--- src/rtl/nts_tx_arbiter_pkg.sv ---
// Shared types and constants for the NTS TX arbiter: FSM encoding, API register map,
// byte-count width and a saturating-increment helper for the statistics counters.
package nts_tx_arbiter_pkg;

    typedef enum logic [1:0] {
        ST_IDLE    = 2'd0,
        ST_GRANT   = 2'd1,
        ST_HOLDOFF = 2'd2
    } arb_state_t;

    localparam int LAST_DATA_VALID_WIDTH = 4;
    localparam int CNT_WIDTH             = 32;

    localparam int ADDR_CTRL           = 'h00;
    localparam int ADDR_STATUS         = 'h01;
    localparam int ADDR_TIMEOUTS       = 'h02;
    localparam int ADDR_DROPS          = 'h03;
    localparam int ADDR_GRANT_CNT_BASE = 'h10;

    function automatic logic [CNT_WIDTH-1:0] sat_inc(input logic [CNT_WIDTH-1:0] value);
        return (value == '1) ? value : value + CNT_WIDTH'(1);
    endfunction

endpackage

--- src/rtl/nts_rr_picker.sv ---
// Combinational round-robin pick: first requesting, enabled engine at or after ptr, wrapping.
module nts_rr_picker #(
    parameter int ENGINES = 4,
    parameter int IDX_W   = (ENGINES > 1) ? $clog2(ENGINES) : 1
) (
    input  logic [ENGINES-1:0] req,
    input  logic [ENGINES-1:0] mask,
    input  logic [IDX_W-1:0]   ptr,
    output logic               valid,
    output logic [IDX_W-1:0]   index
);

    logic [ENGINES-1:0] eligible;
    int                 cand;

    assign eligible = req & mask;

    // NOTE: every output of a combinational block gets a default before any branch,
    // otherwise synthesis infers a latch to hold the unassigned value.
    always_comb begin
        valid = 1'b0;
        index = '0;
        cand  = 0;
        // Walk from the farthest offset down so the nearest eligible engine is written last.
        for (int i = ENGINES - 1; i >= 0; i--) begin
            cand = int'(ptr) + i;
            if (cand >= ENGINES) cand = cand - ENGINES;
            if (eligible[cand]) begin
                valid = 1'b1;
                index = IDX_W'(cand);
            end
        end
    end

endmodule

--- src/rtl/nts_tx_arbiter.sv ---
// Round-robin arbiter sharing the extractor TX path between engine TX FIFOs, with watchdog and API stats.
// Optional per-engine grant counters: define NTS_TX_ARBITER_GRANT_COUNTERS_EN.
module nts_tx_arbiter
    import nts_tx_arbiter_pkg::*;
#(
    parameter int ENGINES        = 4,
    parameter int MAC_DATA_WIDTH = 64,
    parameter int API_ADDR_WIDTH = 12,
    parameter int API_RW_WIDTH   = 32,
    parameter int TIMEOUT_CYCLES = 1024,
    parameter int HOLDOFF_CYCLES = 2
) (
    input  logic                                       i_clk,
    input  logic                                       i_areset,
    input  logic [ENGINES-1:0]                         i_engine_packet_available,
    output logic [ENGINES-1:0]                         o_engine_packet_read,
    input  logic [ENGINES-1:0]                         i_engine_fifo_empty,
    output logic [ENGINES-1:0]                         o_engine_fifo_rd_en,
    input  logic [ENGINES*MAC_DATA_WIDTH-1:0]          i_engine_fifo_rd_data,
    input  logic [ENGINES*LAST_DATA_VALID_WIDTH-1:0]   i_engine_bytes_last_word,
    output logic                                       o_extractor_packet_available,
    input  logic                                       i_extractor_packet_read,
    output logic                                       o_extractor_fifo_empty,
    input  logic                                       i_extractor_fifo_rd_en,
    output logic [MAC_DATA_WIDTH-1:0]                  o_extractor_fifo_rd_data,
    output logic [LAST_DATA_VALID_WIDTH-1:0]           o_extractor_bytes_last_word,
    input  logic                                       i_api_cs,
    input  logic                                       i_api_we,
    input  logic [API_ADDR_WIDTH-1:0]                  i_api_address,
    input  logic [API_RW_WIDTH-1:0]                    i_api_write_data,
    output logic [API_RW_WIDTH-1:0]                    o_api_read_data
);

    localparam int IDX_W = (ENGINES > 1) ? $clog2(ENGINES) : 1;
    localparam int WD_W  = $clog2(TIMEOUT_CYCLES);
    localparam int HO_W  = (HOLDOFF_CYCLES > 1) ? $clog2(HOLDOFF_CYCLES) : 1;

    arb_state_t             state;
    logic [IDX_W-1:0]       grant;
    logic [IDX_W-1:0]       rr_ptr;
    logic [IDX_W-1:0]       next_ptr;
    logic [ENGINES-1:0]     mask;
    logic [WD_W-1:0]        wd_cnt;
    logic [HO_W-1:0]        ho_cnt;
    logic [CNT_WIDTH-1:0]   timeout_cnt;
    logic [CNT_WIDTH-1:0]   drop_cnt;
    logic [API_RW_WIDTH-1:0] read_mux;

    logic pick_valid;
    logic [IDX_W-1:0] pick_index;
    logic granted, grant_avail, grant_start;
    logic ev_done, ev_drop, ev_timeout, release_grant;
    logic api_wr, api_rd;
    logic unused_write_bits;

    nts_rr_picker #(
        .ENGINES (ENGINES),
        .IDX_W   (IDX_W)
    ) u_picker (
        .req   (i_engine_packet_available),
        .mask  (mask),
        .ptr   (rr_ptr),
        .valid (pick_valid),
        .index (pick_index)
    );

    assign granted     = (state == ST_GRANT);
    assign grant_avail = i_engine_packet_available[grant];
    assign grant_start = (state == ST_IDLE) && pick_valid;
    assign next_ptr    = (grant == IDX_W'(ENGINES - 1)) ? '0 : grant + IDX_W'(1);

    // Release priority: completed packet, then vanished request, then watchdog expiry.
    assign ev_done       = granted && i_extractor_packet_read;
    assign ev_drop       = granted && !i_extractor_packet_read && !grant_avail;
    assign ev_timeout    = granted && !i_extractor_packet_read && grant_avail &&
                           !i_extractor_fifo_rd_en && (wd_cnt == WD_W'(TIMEOUT_CYCLES - 1));
    assign release_grant = ev_done || ev_drop || ev_timeout;

    assign api_wr            = i_api_cs && i_api_we;
    assign api_rd            = i_api_cs && !i_api_we;
    assign unused_write_bits = ^i_api_write_data;

    always_comb begin
        o_extractor_packet_available = 1'b0;
        o_extractor_fifo_empty       = 1'b1;
        o_extractor_fifo_rd_data     = '0;
        o_extractor_bytes_last_word  = '0;
        o_engine_fifo_rd_en          = '0;
        o_engine_packet_read         = '0;
        if (granted) begin
            o_extractor_packet_available = grant_avail;
            o_extractor_fifo_empty       = i_engine_fifo_empty[grant];
            o_extractor_fifo_rd_data     = i_engine_fifo_rd_data[grant*MAC_DATA_WIDTH +: MAC_DATA_WIDTH];
            o_extractor_bytes_last_word  =
                i_engine_bytes_last_word[grant*LAST_DATA_VALID_WIDTH +: LAST_DATA_VALID_WIDTH];
            o_engine_fifo_rd_en[grant]   = i_extractor_fifo_rd_en;
            o_engine_packet_read[grant]  = i_extractor_packet_read;
        end
    end

    // NOTE: sequential state uses non-blocking assignments so every flop samples
    // pre-edge values, independent of statement order or block scheduling.
    always_ff @(posedge i_clk) begin
        if (i_areset) begin
            state  <= ST_IDLE;
            grant  <= '0;
            rr_ptr <= '0;
            wd_cnt <= '0;
            ho_cnt <= '0;
        end else begin
            unique case (state)
                ST_IDLE: begin
                    if (pick_valid) begin
                        state  <= ST_GRANT;
                        grant  <= pick_index;
                        wd_cnt <= '0;
                    end
                end
                ST_GRANT: begin
                    if (release_grant) begin
                        state  <= ST_HOLDOFF;
                        ho_cnt <= '0;
                        rr_ptr <= next_ptr;
                    end else if (i_extractor_fifo_rd_en) begin
                        wd_cnt <= '0;
                    end else begin
                        wd_cnt <= wd_cnt + WD_W'(1);
                    end
                end
                ST_HOLDOFF: begin
                    if (ho_cnt == HO_W'(HOLDOFF_CYCLES - 1)) state <= ST_IDLE;
                    else                                      ho_cnt <= ho_cnt + HO_W'(1);
                end
                default: state <= ST_IDLE;
            endcase
        end
    end

    // A write to a counter clears it and takes precedence over a same-cycle increment.
    always_ff @(posedge i_clk) begin
        if (i_areset) begin
            mask        <= '1;
            timeout_cnt <= '0;
            drop_cnt    <= '0;
        end else begin
            if (api_wr && i_api_address == API_ADDR_WIDTH'(ADDR_CTRL))
                mask <= i_api_write_data[ENGINES-1:0];
            if (api_wr && i_api_address == API_ADDR_WIDTH'(ADDR_TIMEOUTS)) timeout_cnt <= '0;
            else if (ev_timeout)                                           timeout_cnt <= sat_inc(timeout_cnt);
            if (api_wr && i_api_address == API_ADDR_WIDTH'(ADDR_DROPS)) drop_cnt <= '0;
            else if (ev_drop)                                           drop_cnt <= sat_inc(drop_cnt);
        end
    end

`ifdef NTS_TX_ARBITER_GRANT_COUNTERS_EN
    logic [CNT_WIDTH-1:0] grant_cnt [ENGINES];

    // NOTE: these counters are a few flops, not a RAM, so they reset like any register.
    always_ff @(posedge i_clk) begin
        for (int e = 0; e < ENGINES; e++) begin
            if (i_areset)
                grant_cnt[e] <= '0;
            else if (api_wr && i_api_address == API_ADDR_WIDTH'(ADDR_GRANT_CNT_BASE + e))
                grant_cnt[e] <= '0;
            else if (grant_start && pick_index == IDX_W'(e))
                grant_cnt[e] <= sat_inc(grant_cnt[e]);
        end
    end
`endif

    always_comb begin
        read_mux = '0;
        if (i_api_address == API_ADDR_WIDTH'(ADDR_CTRL)) begin
            read_mux[ENGINES-1:0] = mask;
        end else if (i_api_address == API_ADDR_WIDTH'(ADDR_STATUS)) begin
            read_mux[17:16] = state;
            read_mux[7:0]   = 8'(grant);
        end else if (i_api_address == API_ADDR_WIDTH'(ADDR_TIMEOUTS)) begin
            read_mux = API_RW_WIDTH'(timeout_cnt);
        end else if (i_api_address == API_ADDR_WIDTH'(ADDR_DROPS)) begin
            read_mux = API_RW_WIDTH'(drop_cnt);
        end
`ifdef NTS_TX_ARBITER_GRANT_COUNTERS_EN
        for (int e = 0; e < ENGINES; e++) begin
            if (i_api_address == API_ADDR_WIDTH'(ADDR_GRANT_CNT_BASE + e))
                read_mux = API_RW_WIDTH'(grant_cnt[e]);
        end
`endif
    end

    // Read data is zero whenever this block is not being read, so it can be OR-combined.
    always_ff @(posedge i_clk) begin
        if (i_areset) o_api_read_data <= '0;
        else          o_api_read_data <= api_rd ? read_mux : '0;
    end

endmodule

--- config.mk ---
export PLATFORM = asap7
export DESIGN_NAME = nts_tx_arbiter
export DESIGN_NICKNAME = d
export VERILOG_FILES = /design/src/rtl/nts_tx_arbiter_pkg.sv /design/src/rtl/nts_rr_picker.sv /design/src/rtl/nts_tx_arbiter.sv
export SDC_FILE = /design/constraint.sdc
export NUM_CORES = 1
export LEC_CHECK = 0
export ABC_AREA = 0
export ABC_CLOCK_PERIOD_IN_PS = 365
export BUFFER_PORTS_ARGS = -buffer_cell BUFx3_ASAP7_75t_R
export CORE_MARGIN = 2
export CORE_UTILIZATION = 50
export CORNER = BC
export CTS_CLUSTER_SIZE = 30
export DETAILED_ROUTE_END_ITERATION = 10
export PLACE_DENSITY = 0.9
export REMOVE_ABC_BUFFERS = 1
export SYNTH_ARGS = -nofsm -noshare
export SYNTH_HDL_FRONTEND = slang
export SYNTH_SLANG_ARGS = --single-unit
--- constraint.sdc ---
# times in ps, capacitances in fF
create_clock -name i_clk -period 365 [get_ports i_clk]
set_input_delay 54.75 -clock i_clk [delete_from_list [all_inputs] [get_ports i_clk]]
set_output_delay 54.75 -clock i_clk [all_outputs]
set_load 10 [all_outputs]
Word-level counts from Yosys, hierarchy flattened
Cells that the tools add are included.
{"block": "op_classes", "addsub": 12, "order_cmp": 10, "n_eq_ne": 13, "shifts": 2, "muxes": 53, "bitwise": 6, "n_reduce_logical": 34}
{"op": "$shiftx A256 B9 Y64", "n": 1}
{"op": "$mux W32", "n": 6}
{"op": "$lt A32 B4 Y1 const B", "n": 4}
{"op": "$ge A32 B4 Y1 const B", "n": 3}
{"op": "$sub A32 B4 Y32 const B", "n": 3}
{"op": "$add A32 B1 Y32 const B", "n": 2}
{"op": "$eq A32 B32 Y1 const B", "n": 2}
{"op": "$mux W64", "n": 1}
{"op": "$mux W10", "n": 3}
{"op": "$eq A12 B2 Y1 const B", "n": 2}
{"op": "$mux W4", "n": 5}
{"op": "$pmux W10 S2", "n": 1}
{"op": "$mux W1", "n": 19}
{"op": "$mux W2", "n": 9}
{"op": "$shiftx A16 B5 Y4", "n": 1}
{"op": "$and A4 B4 Y4", "n": 3}
{"op": "$bmux W1 S2", "n": 6}
{"op": "$eq A12 B1 Y1 const B", "n": 1}
{"op": "$logic_and A1 B1 Y1", "n": 12}
{"op": "$logic_not A12 Y1", "n": 1}
{"op": "$add A10 B1 Y10 const B", "n": 1}
{"op": "$eq A10 B10 Y1 const B", "n": 1}
{"op": "$reduce_and A2 Y1", "n": 5}
{"op": "$add A2 B2 Y3 const B", "n": 2}
{"op": "other kinds (23)", "n": 36}
{"block": "word_totals", "register_bits": 117, "inputBits": 330, "output_inout_bits": 110, "word_cells": 141}

Depth between registers and ports, before layout
Gate-level depths: netlist of the first run.
{"block": "depth", "depth_word": 12, "depth_mapped": 9, "mapped_depth_nobuf": 6}

By module
A second synthesis of the first run with hierarchy kept.
{"block": "unflattened", "hier_cells": 1138, "hier_area_um2": 127.910}
{"module": "nts_tx_arbiter", "instances": 1, "cells_each": 1118, "area_per_inst_um2": 125.898, "seq_area_each_um2": 34.117}
{"module": "nts_rr_picker", "instances": 1, "cells_each": 20, "area_per_inst_um2": 2.012, "seq_area_each_um2": 0.000}

Least setup slack after synthesis of the first run
OpenSTA, ideal clock, no wires.
{"block": "synth_timing", "path_kind": "register to output", "from": "register grant[1]", "to": "output port o_extractor_fifo_rd_data[61]", "arrival_time_ps": 201.4, "t_required_ps": 310.2, "setup_slack_ps": 108.9, "path_stages_with_launch": 8, "path_buffers": 3, "cell_sequence": "DFFHQNx1 -> BUFx2 -> INVx1 -> BUFx2 -> BUFx2 -> AO21x1 -> OR2x2 -> OA211x2"}
{"block": "synth_via", "elab_chain_cells": 2}
{"element": "from (decl)", "line_no": "nts_tx_arbiter.sv:39", "rtl": "logic [IDX_W-1:0] grant;"}
{"element": "from (signal assigned)", "line_no": "nts_tx_arbiter.sv:115", "rtl": "grant <= pick_index;"}
{"element": "$shiftx A256 B9 Y64", "line_no": "nts_tx_arbiter.sv:93", "rtl": "o_extractor_fifo_rd_data = i_engine_fifo_rd_data[grant*MAC_DATA_WIDTH +: MAC_DATA_WIDTH];"}
{"element": "$mux W64", "line_no": "nts_tx_arbiter.sv:90", "rtl": "if (granted) begin"}
{"element": "to (decl)", "line_no": "nts_tx_arbiter.sv:25", "rtl": "output logic [MAC_DATA_WIDTH-1:0] o_extractor_fifo_rd_data,"}
No other way between the ends.

Worst setup path in the final report of the first run
{"block": "layout_timing", "from": "register grant[1]", "to": "output port o_extractor_fifo_rd_data[36]"}
The elaborated chain is that of the path after synthesis.

==> results of run 1 <==
## routing by layer
layer	global-route usage [%]	vias up	routed length, um
M7	0	-	0
M6	0	0	0
M5	8.45	2	490
M4	10.4	277	828
M3	22.4	1086	1850
M2	20.1	6122	1160
M1	-	4744	-
## area by class of cell
type	instances	area, um2
fillers	1253	86.6
well taps	118	3.44
flip-flops and latches	117	34.1
inverters	99	4.37
repair buffers	422	37.3
clock buffers	28	5.51
clock inverters	3	0.248
multi-input cells	853	84.7
## synthesized netlist by cell type (all sizes together) (3+ instances only)
cell,count
OA211,111
AOI21,14
INV,99
AO21,156
NOR3,5
AND3,34
OAI21,32
DFFHQN,117
OR5,12
AND4,10
AND2,164
XNOR2,8
BUF,91
OR2,94
OA21,26
OR4,29
NOR2,22
OA31,5
XOR2,3
AOI211,8
AO22,6
AO32,6
AND5,5
NAND2,46
OR3,49
## power by group
| part | internal, mW | total, mW | switching (mW) | leakage [nW] |
|---|---|---|---|---|
| clock network | 0.421 | 0.625 | 0.204 | 5.38 |
| logic | 0.437 | 0.912 | 0.475 | 98.6 |
| registers | 0.495 | 0.507 | 0.0122 | 19.2 |
## cell usage in the layout (no fill, tap or decap), types with 16 or more instances in the layout
cell type  synthesis  layout
OR3x1             40      40
NOR2x1            22      22
DFFHQNx1         117     115
INVx1             98      97
BUFx10             0      16
BUFx3              4     415
OR4x1             22      22
OAI21x1           32      32
OA211x2          111     111
OR2x2             93      93
AND3x1            30      30
OA21x2            26      26
AND2x2           164     164
NAND2x1           46      46
AO21x1           156     156
## logic make-up (layout without fill, tap and decap cells)
logic type	Yosys count	after routing	synth area share, %
DFF	117	117	26.2
buffers and inverters	190	552	8.87
and+or+nand+nor	470	470	33.0
AOI/OAI and AO/OA	372	372	30.6
xor gates and xnor gates	11	11	1.35
## sequential cells by signal, summed over array words and instances, names as in the netlist
name,count
rr_ptr,2
grant,2
drop_cnt,32
o_api_read_data,32
mask,4
state,2
timeout_cnt,32
ho_cnt,1
wd_cnt,10
## worst paths after layout
path                   from                            to  slack [ps]  depth (start not counted)
max                grant[1]  o_extractor_fifo_rd_data[36]          15                          7
min                i_areset                        ho_cnt          10                          2
min reg2reg    drop_cnt[11]                  drop_cnt[11]          40                          1
max reg2reg  timeout_cnt[0]                timeout_cnt[4]          82                          7
## worst register-to-register path, delay by kind of cell (launching register included)
kind | cells | stage delay, ps
simple gates | 6 | 195
flops | 1 | 52
buf+inv | 1 | 29
## per-stage QoR
stage                     hold WS [ps]  TNS [ps]  setup slack (ps)  util [%]
final                             10.1         0              15.4      66.2
after CTS                         9.64         0              24.0      66.2
after detailed placement          40.7         0              86.8      64.0
after global routing              10.5         0              12.1      66.2
after global placement            39.1         0              88.5      64.0
after floorplan                   37.5    -42440              -493         -
==> flow_metrics.env, run 1 <==
export IMPL_dpl_cell_area_um2=164
export IMPL_coreArea_um2=256
export IMPL_detail_route_antenna_nets=0
export IMPL_ys_seq_area_share_pct=26.2
export IMPL_clk_pin_slew_ps=11
export IMPL_cp_required_ps=310
export IMPL_peakVddDrop_mv=6.28
export IMPL_critPathArrivalTime_ps=295
export IMPL_crit_family="buffers and inverters"
export IMPL_vias=12200
export IMPL_max_freq_ghz=2.86
export IMPL_drv_slew=0
export IMPL_ys_ff_latch=117
export IMPL_synthArstFlopShare_pct=0
export IMPL_dr_pass1_iters=4
export IMPL_drc=0
export IMPL_grt_pass1_vias=11300
export IMPL_start_util_pct=50.9
export IMPL_syn_to_final_growth_pct=30.2
export IMPL_yosys_warnings=1
export IMPL_skew_ps=3.80
export IMPL_first_iter_violations=377
export IMPL_status="complete, no violations"
export IMPL_crit_top_cell="BUFx6f"
export IMPL_drive_above_1_share_pct=58.7
export IMPL_fin_crit_sh_pct=95.8
export IMPL_ios=440
export IMPL_synth_ff_type="DFFHQNx1"
export IMPL_die_area_um2=406
export IMPL_synthCells=1160
export IMPL_cts_setup_buffers=0
export IMPL_worstPathMaxFanout=86
export IMPL_track_usage_pct=12.3
export IMPL_totalWireLength_um=4330
export IMPL_io_buffers=411
export IMPL_static_leakage_power_nw=123
export IMPL_hold_buffers=0
export IMPL_routabilityCongestion=0.627
export IMPL_path_class="reg2out"
export IMPL_worstMarginPinSlew_ps=153
export IMPL_final_min_clock_period_ps=350
export IMPL_yosys_top_cells_area="DFFHQNx1, AND2x2, AO21x1"
export IMPL_die_h_um=20.2
export IMPL_power_mw=2.04
export IMPL_powerDensity_mw_per_mm2=12000
export IMPL_grt_ovfl_total=0
export IMPL_synth_largest_area_cell="DFFHQNx1"
export IMPL_nets=1840
export IMPL_cts_sinks=117
export IMPL_cts_max_path_buffers=2
export IMPL_rsz0062_at_grt="false"
export IMPL_yosysUniqueCellTypes=41
export IMPL_clock_root_buffer="BUFx4"
export IMPL_grt_max_degree=87
export IMPL_hp_class="in2reg"
export IMPL_worstPathBufferInverterCount=3
export IMPL_cp_end_kind="output pin"
export IMPL_cts_resized=0
export IMPL_hold_viol_final=0
export IMPL_max_slew_margin_pct=52.1
export IMPL_grt_pass1_wl_um=6270
export IMPL_start_kind="flip-flop"
export IMPL_setup_viol=0
export IMPL_cts_tree="done"
export IMPL_vias_per_cell=7.46
export IMPL_hpwl_um=3580
export IMPL_dp_cells=1609
export IMPL_rows=59
export IMPL_synth_top_cell_area_share_pct=26.2
export IMPL_htreeDepth=4
export IMPL_n_antenna_cell=0
export IMPL_critPathMaxStageDelay_ps=47
export IMPL_cap_violations=0
export IMPL_die_w_um=20.2
export IMPL_syn_area_per_cell_um2=0.112
export IMPL_netlist_area_um2=130
export IMPL_wl_per_cell_um=2.64
export IMPL_fin_cells=1640
export IMPL_numCtsBuffers=17
export IMPL_path_cells="BUFx6f -> BUFx6f -> AND2x2 -> AO21x1 -> OR2x2 -> OA211x2 -> BUFx3"
export IMPL_final_cell_area_um2=170
export IMPL_clk_latency_ps=62
export IMPL_worst_path_max_delay_cell="DFFHQNx2"
Note: power is estimated with default switching activity, not from simulation.
==> run 2, diff against run 1 <==
--- a/config.mk
+++ b/config.mk
@@ -11,6 +11,7 @@
 export CORE_MARGIN = 2
 export CORE_UTILIZATION = 50
 export CORNER = BC
+export CTS_BUF_LIST = BUFx4_ASAP7_75t_R
 export CTS_CLUSTER_SIZE = 30
 export DETAILED_ROUTE_END_ITERATION = 10
 export PLACE_DENSITY = 0.9
==> flow_metrics.env, run 2 (synthesis results as in run 1) <==
export IMPL_static_leakage_power_nw=120
export IMPL_hold_viol_final=0
export IMPL_register_area_um2=34.1
export IMPL_reg_top3="drop_cnt (32), o_api_read_data (32), timeout_cnt (32)"
export IMPL_cts_resized=0
export IMPL_max_slew_margin_pct=53.3
export IMPL_grt_ovfl_total=0
export IMPL_wl_per_cell_um=2.61
export IMPL_drc=0
export IMPL_path_class="reg2out"
export IMPL_dr_pass1_iters=4
export IMPL_vias_per_cell=7.43
export IMPL_totalWireLength_um=4280
export IMPL_drt_m2_wl_um=1150
export IMPL_track_usage_pct=12.2
export IMPL_fin_crit_sh_pct=93.5
export IMPL_powerDensity_mw_per_mm2=10400
export IMPL_r2r_start="timeout_cnt[0]"
export IMPL_cts_sinks=117
export IMPL_setup_viol=0
export IMPL_power_mw=1.73
export IMPL_grt_pass1_vias=11200
export IMPL_m3_length_um=1820
export IMPL_clk_latency_ps=55
export IMPL_start_util_pct=50.9
export IMPL_syn_to_final_growth_pct=27.8
export IMPL_hold_buffers=0
export IMPL_r2r_end="timeout_cnt[4]"
export IMPL_first_iter_violations=351
export IMPL_ios=440
export IMPL_final_core_util_pct=65.0
export IMPL_critPathMaxStageDelay_ps=48
export IMPL_layout_commonest_cell="BUFx3"
export IMPL_rsz0062_at_grt="false"
export IMPL_cts_max_path_buffers=2
export IMPL_clock_root_buffer="BUFx4"
export IMPL_coreArea_um2=256
export IMPL_status="complete, no violations"
export IMPL_routabilityCongestion=0.627
export IMPL_hp_class="in2reg"
export IMPL_drive_above_1_share_pct=58.7
export IMPL_die_h_um=20.2
export IMPL_worst_path_max_delay_cell="DFFHQNx2"
export IMPL_die_w_um=20.2
export IMPL_cp_endpoint="o_extractor_fifo_rd_data[36]"
export IMPL_crit_top_cell="BUFx6f"
export IMPL_drv_slew=0
export IMPL_die_area_um2=406
export IMPL_rows=59
export IMPL_nets=1840
export IMPL_numCtsBuffers=17
export IMPL_final_cell_mix="BUFx3, AND2x2, AO21x1"
export IMPL_io_buffers=411
export IMPL_cap_violations=0
export IMPL_grt_max_degree=87
export IMPL_path_cells="BUFx6f -> BUFx6f -> AND2x2 -> AO21x1 -> OR2x2 -> OA211x2 -> BUFx3"
export IMPL_cp_end_kind="output pin"
export IMPL_final_fill_count=1301
export IMPL_clk_pin_slew_ps=15
export IMPL_vias=12200
export IMPL_n_antenna_cell=0
export IMPL_detail_route_antenna_nets=0
export IMPL_peakVddDrop_mv=5.38
export IMPL_multi_input_area_um2=84.7
export IMPL_max_freq_ghz=2.93
export IMPL_cp_required_ps=310
export IMPL_htreeDepth=4
export IMPL_worstMarginPinSlew_ps=149
export IMPL_critPathArrivalTime_ps=287
export IMPL_worstPathMaxFanout=86
export IMPL_reg2regPathDepth=7
export IMPL_startpoint="grant[1]"
export IMPL_hpwl_um=3580
export IMPL_hold_worst_slack_ps=17.5
export IMPL_skew_ps=4.63
export IMPL_final_min_clock_period_ps=341
export IMPL_cts_setup_buffers=0
export IMPL_start_kind="flip-flop"
export IMPL_rrSetupSlack_ps=83
export IMPL_wl_m4_um=812
export IMPL_grt_pass1_wl_um=6200
export IMPL_cts_tree="done"
## run 2: cell types whose count changed in the layout (fill, tap and decap cells not counted), sizes merged
cell,delta
BUF,-10
INV,+10
## run 2: layout make-up
class | count | area share (%)
inverters | 99 | 2.62
clock buffers | 18 | 1.10
flip-flops and latches | 117 | 20.5
clock inverters | 13 | 0.516
multi-input cells | 853 | 50.8
repair buffers | 422 | 22.4
well taps | 118 | 2.06
## run 2: power by group
group	internal [mW]	total (mW)	switching, mW
Clock	0.131	0.315	0.184
Combinational	0.437	0.912	0.474
Sequential	0.492	0.505	0.0122
## run 2: layer usage
metal | part of all wire (%) | GRT usage (%) | up-vias
M7 | 0 | 0 | -
M6 | 0 | 0 | 0
M5 | 12 | 8.53 | 2
M4 | 19 | 10.4 | 286
M3 | 43 | 22.1 | 1024
M2 | 27 | 19.8 | 6134
M1 | - | - | 4744
## run 2: critical path, delay by kind of cell (launching register included)
family,cells,cell delay (ps)
buf+inv,3,81
compound gates,2,42
flops,1,48
simple gates,2,40
## run 2: through the flow
stage / std cells / setup TNS, ps / instance area (um2) / setup slack [ps]
5_1_grt: 1640 / 0 / 167 / 16.4
4_1_cts: 1640 / 0 / 167 / 29.9
2_1_floorplan: 1069 / -42440 / 123 / -493
3_5_place_dp: 1609 / 0 / 164 / 86.8
3_3_place_gp: 1609 / 0 / 164 / 88.5
6_report: 1640 / 0 / 167 / 23.6
## run 2: worst min-delay path by stage
stage,from,to,slack [ps],cells past startpoint
CTS,i_areset,ho_cnt,16,2
global placement,drop_cnt[11],drop_cnt[11],39,1
finish,i_areset,ho_cnt,17,2
detailed placement,drop_cnt[11],drop_cnt[11],41,1
global route,i_areset,ho_cnt,14,2
floorplan,drop_cnt[11],drop_cnt[11],37,1
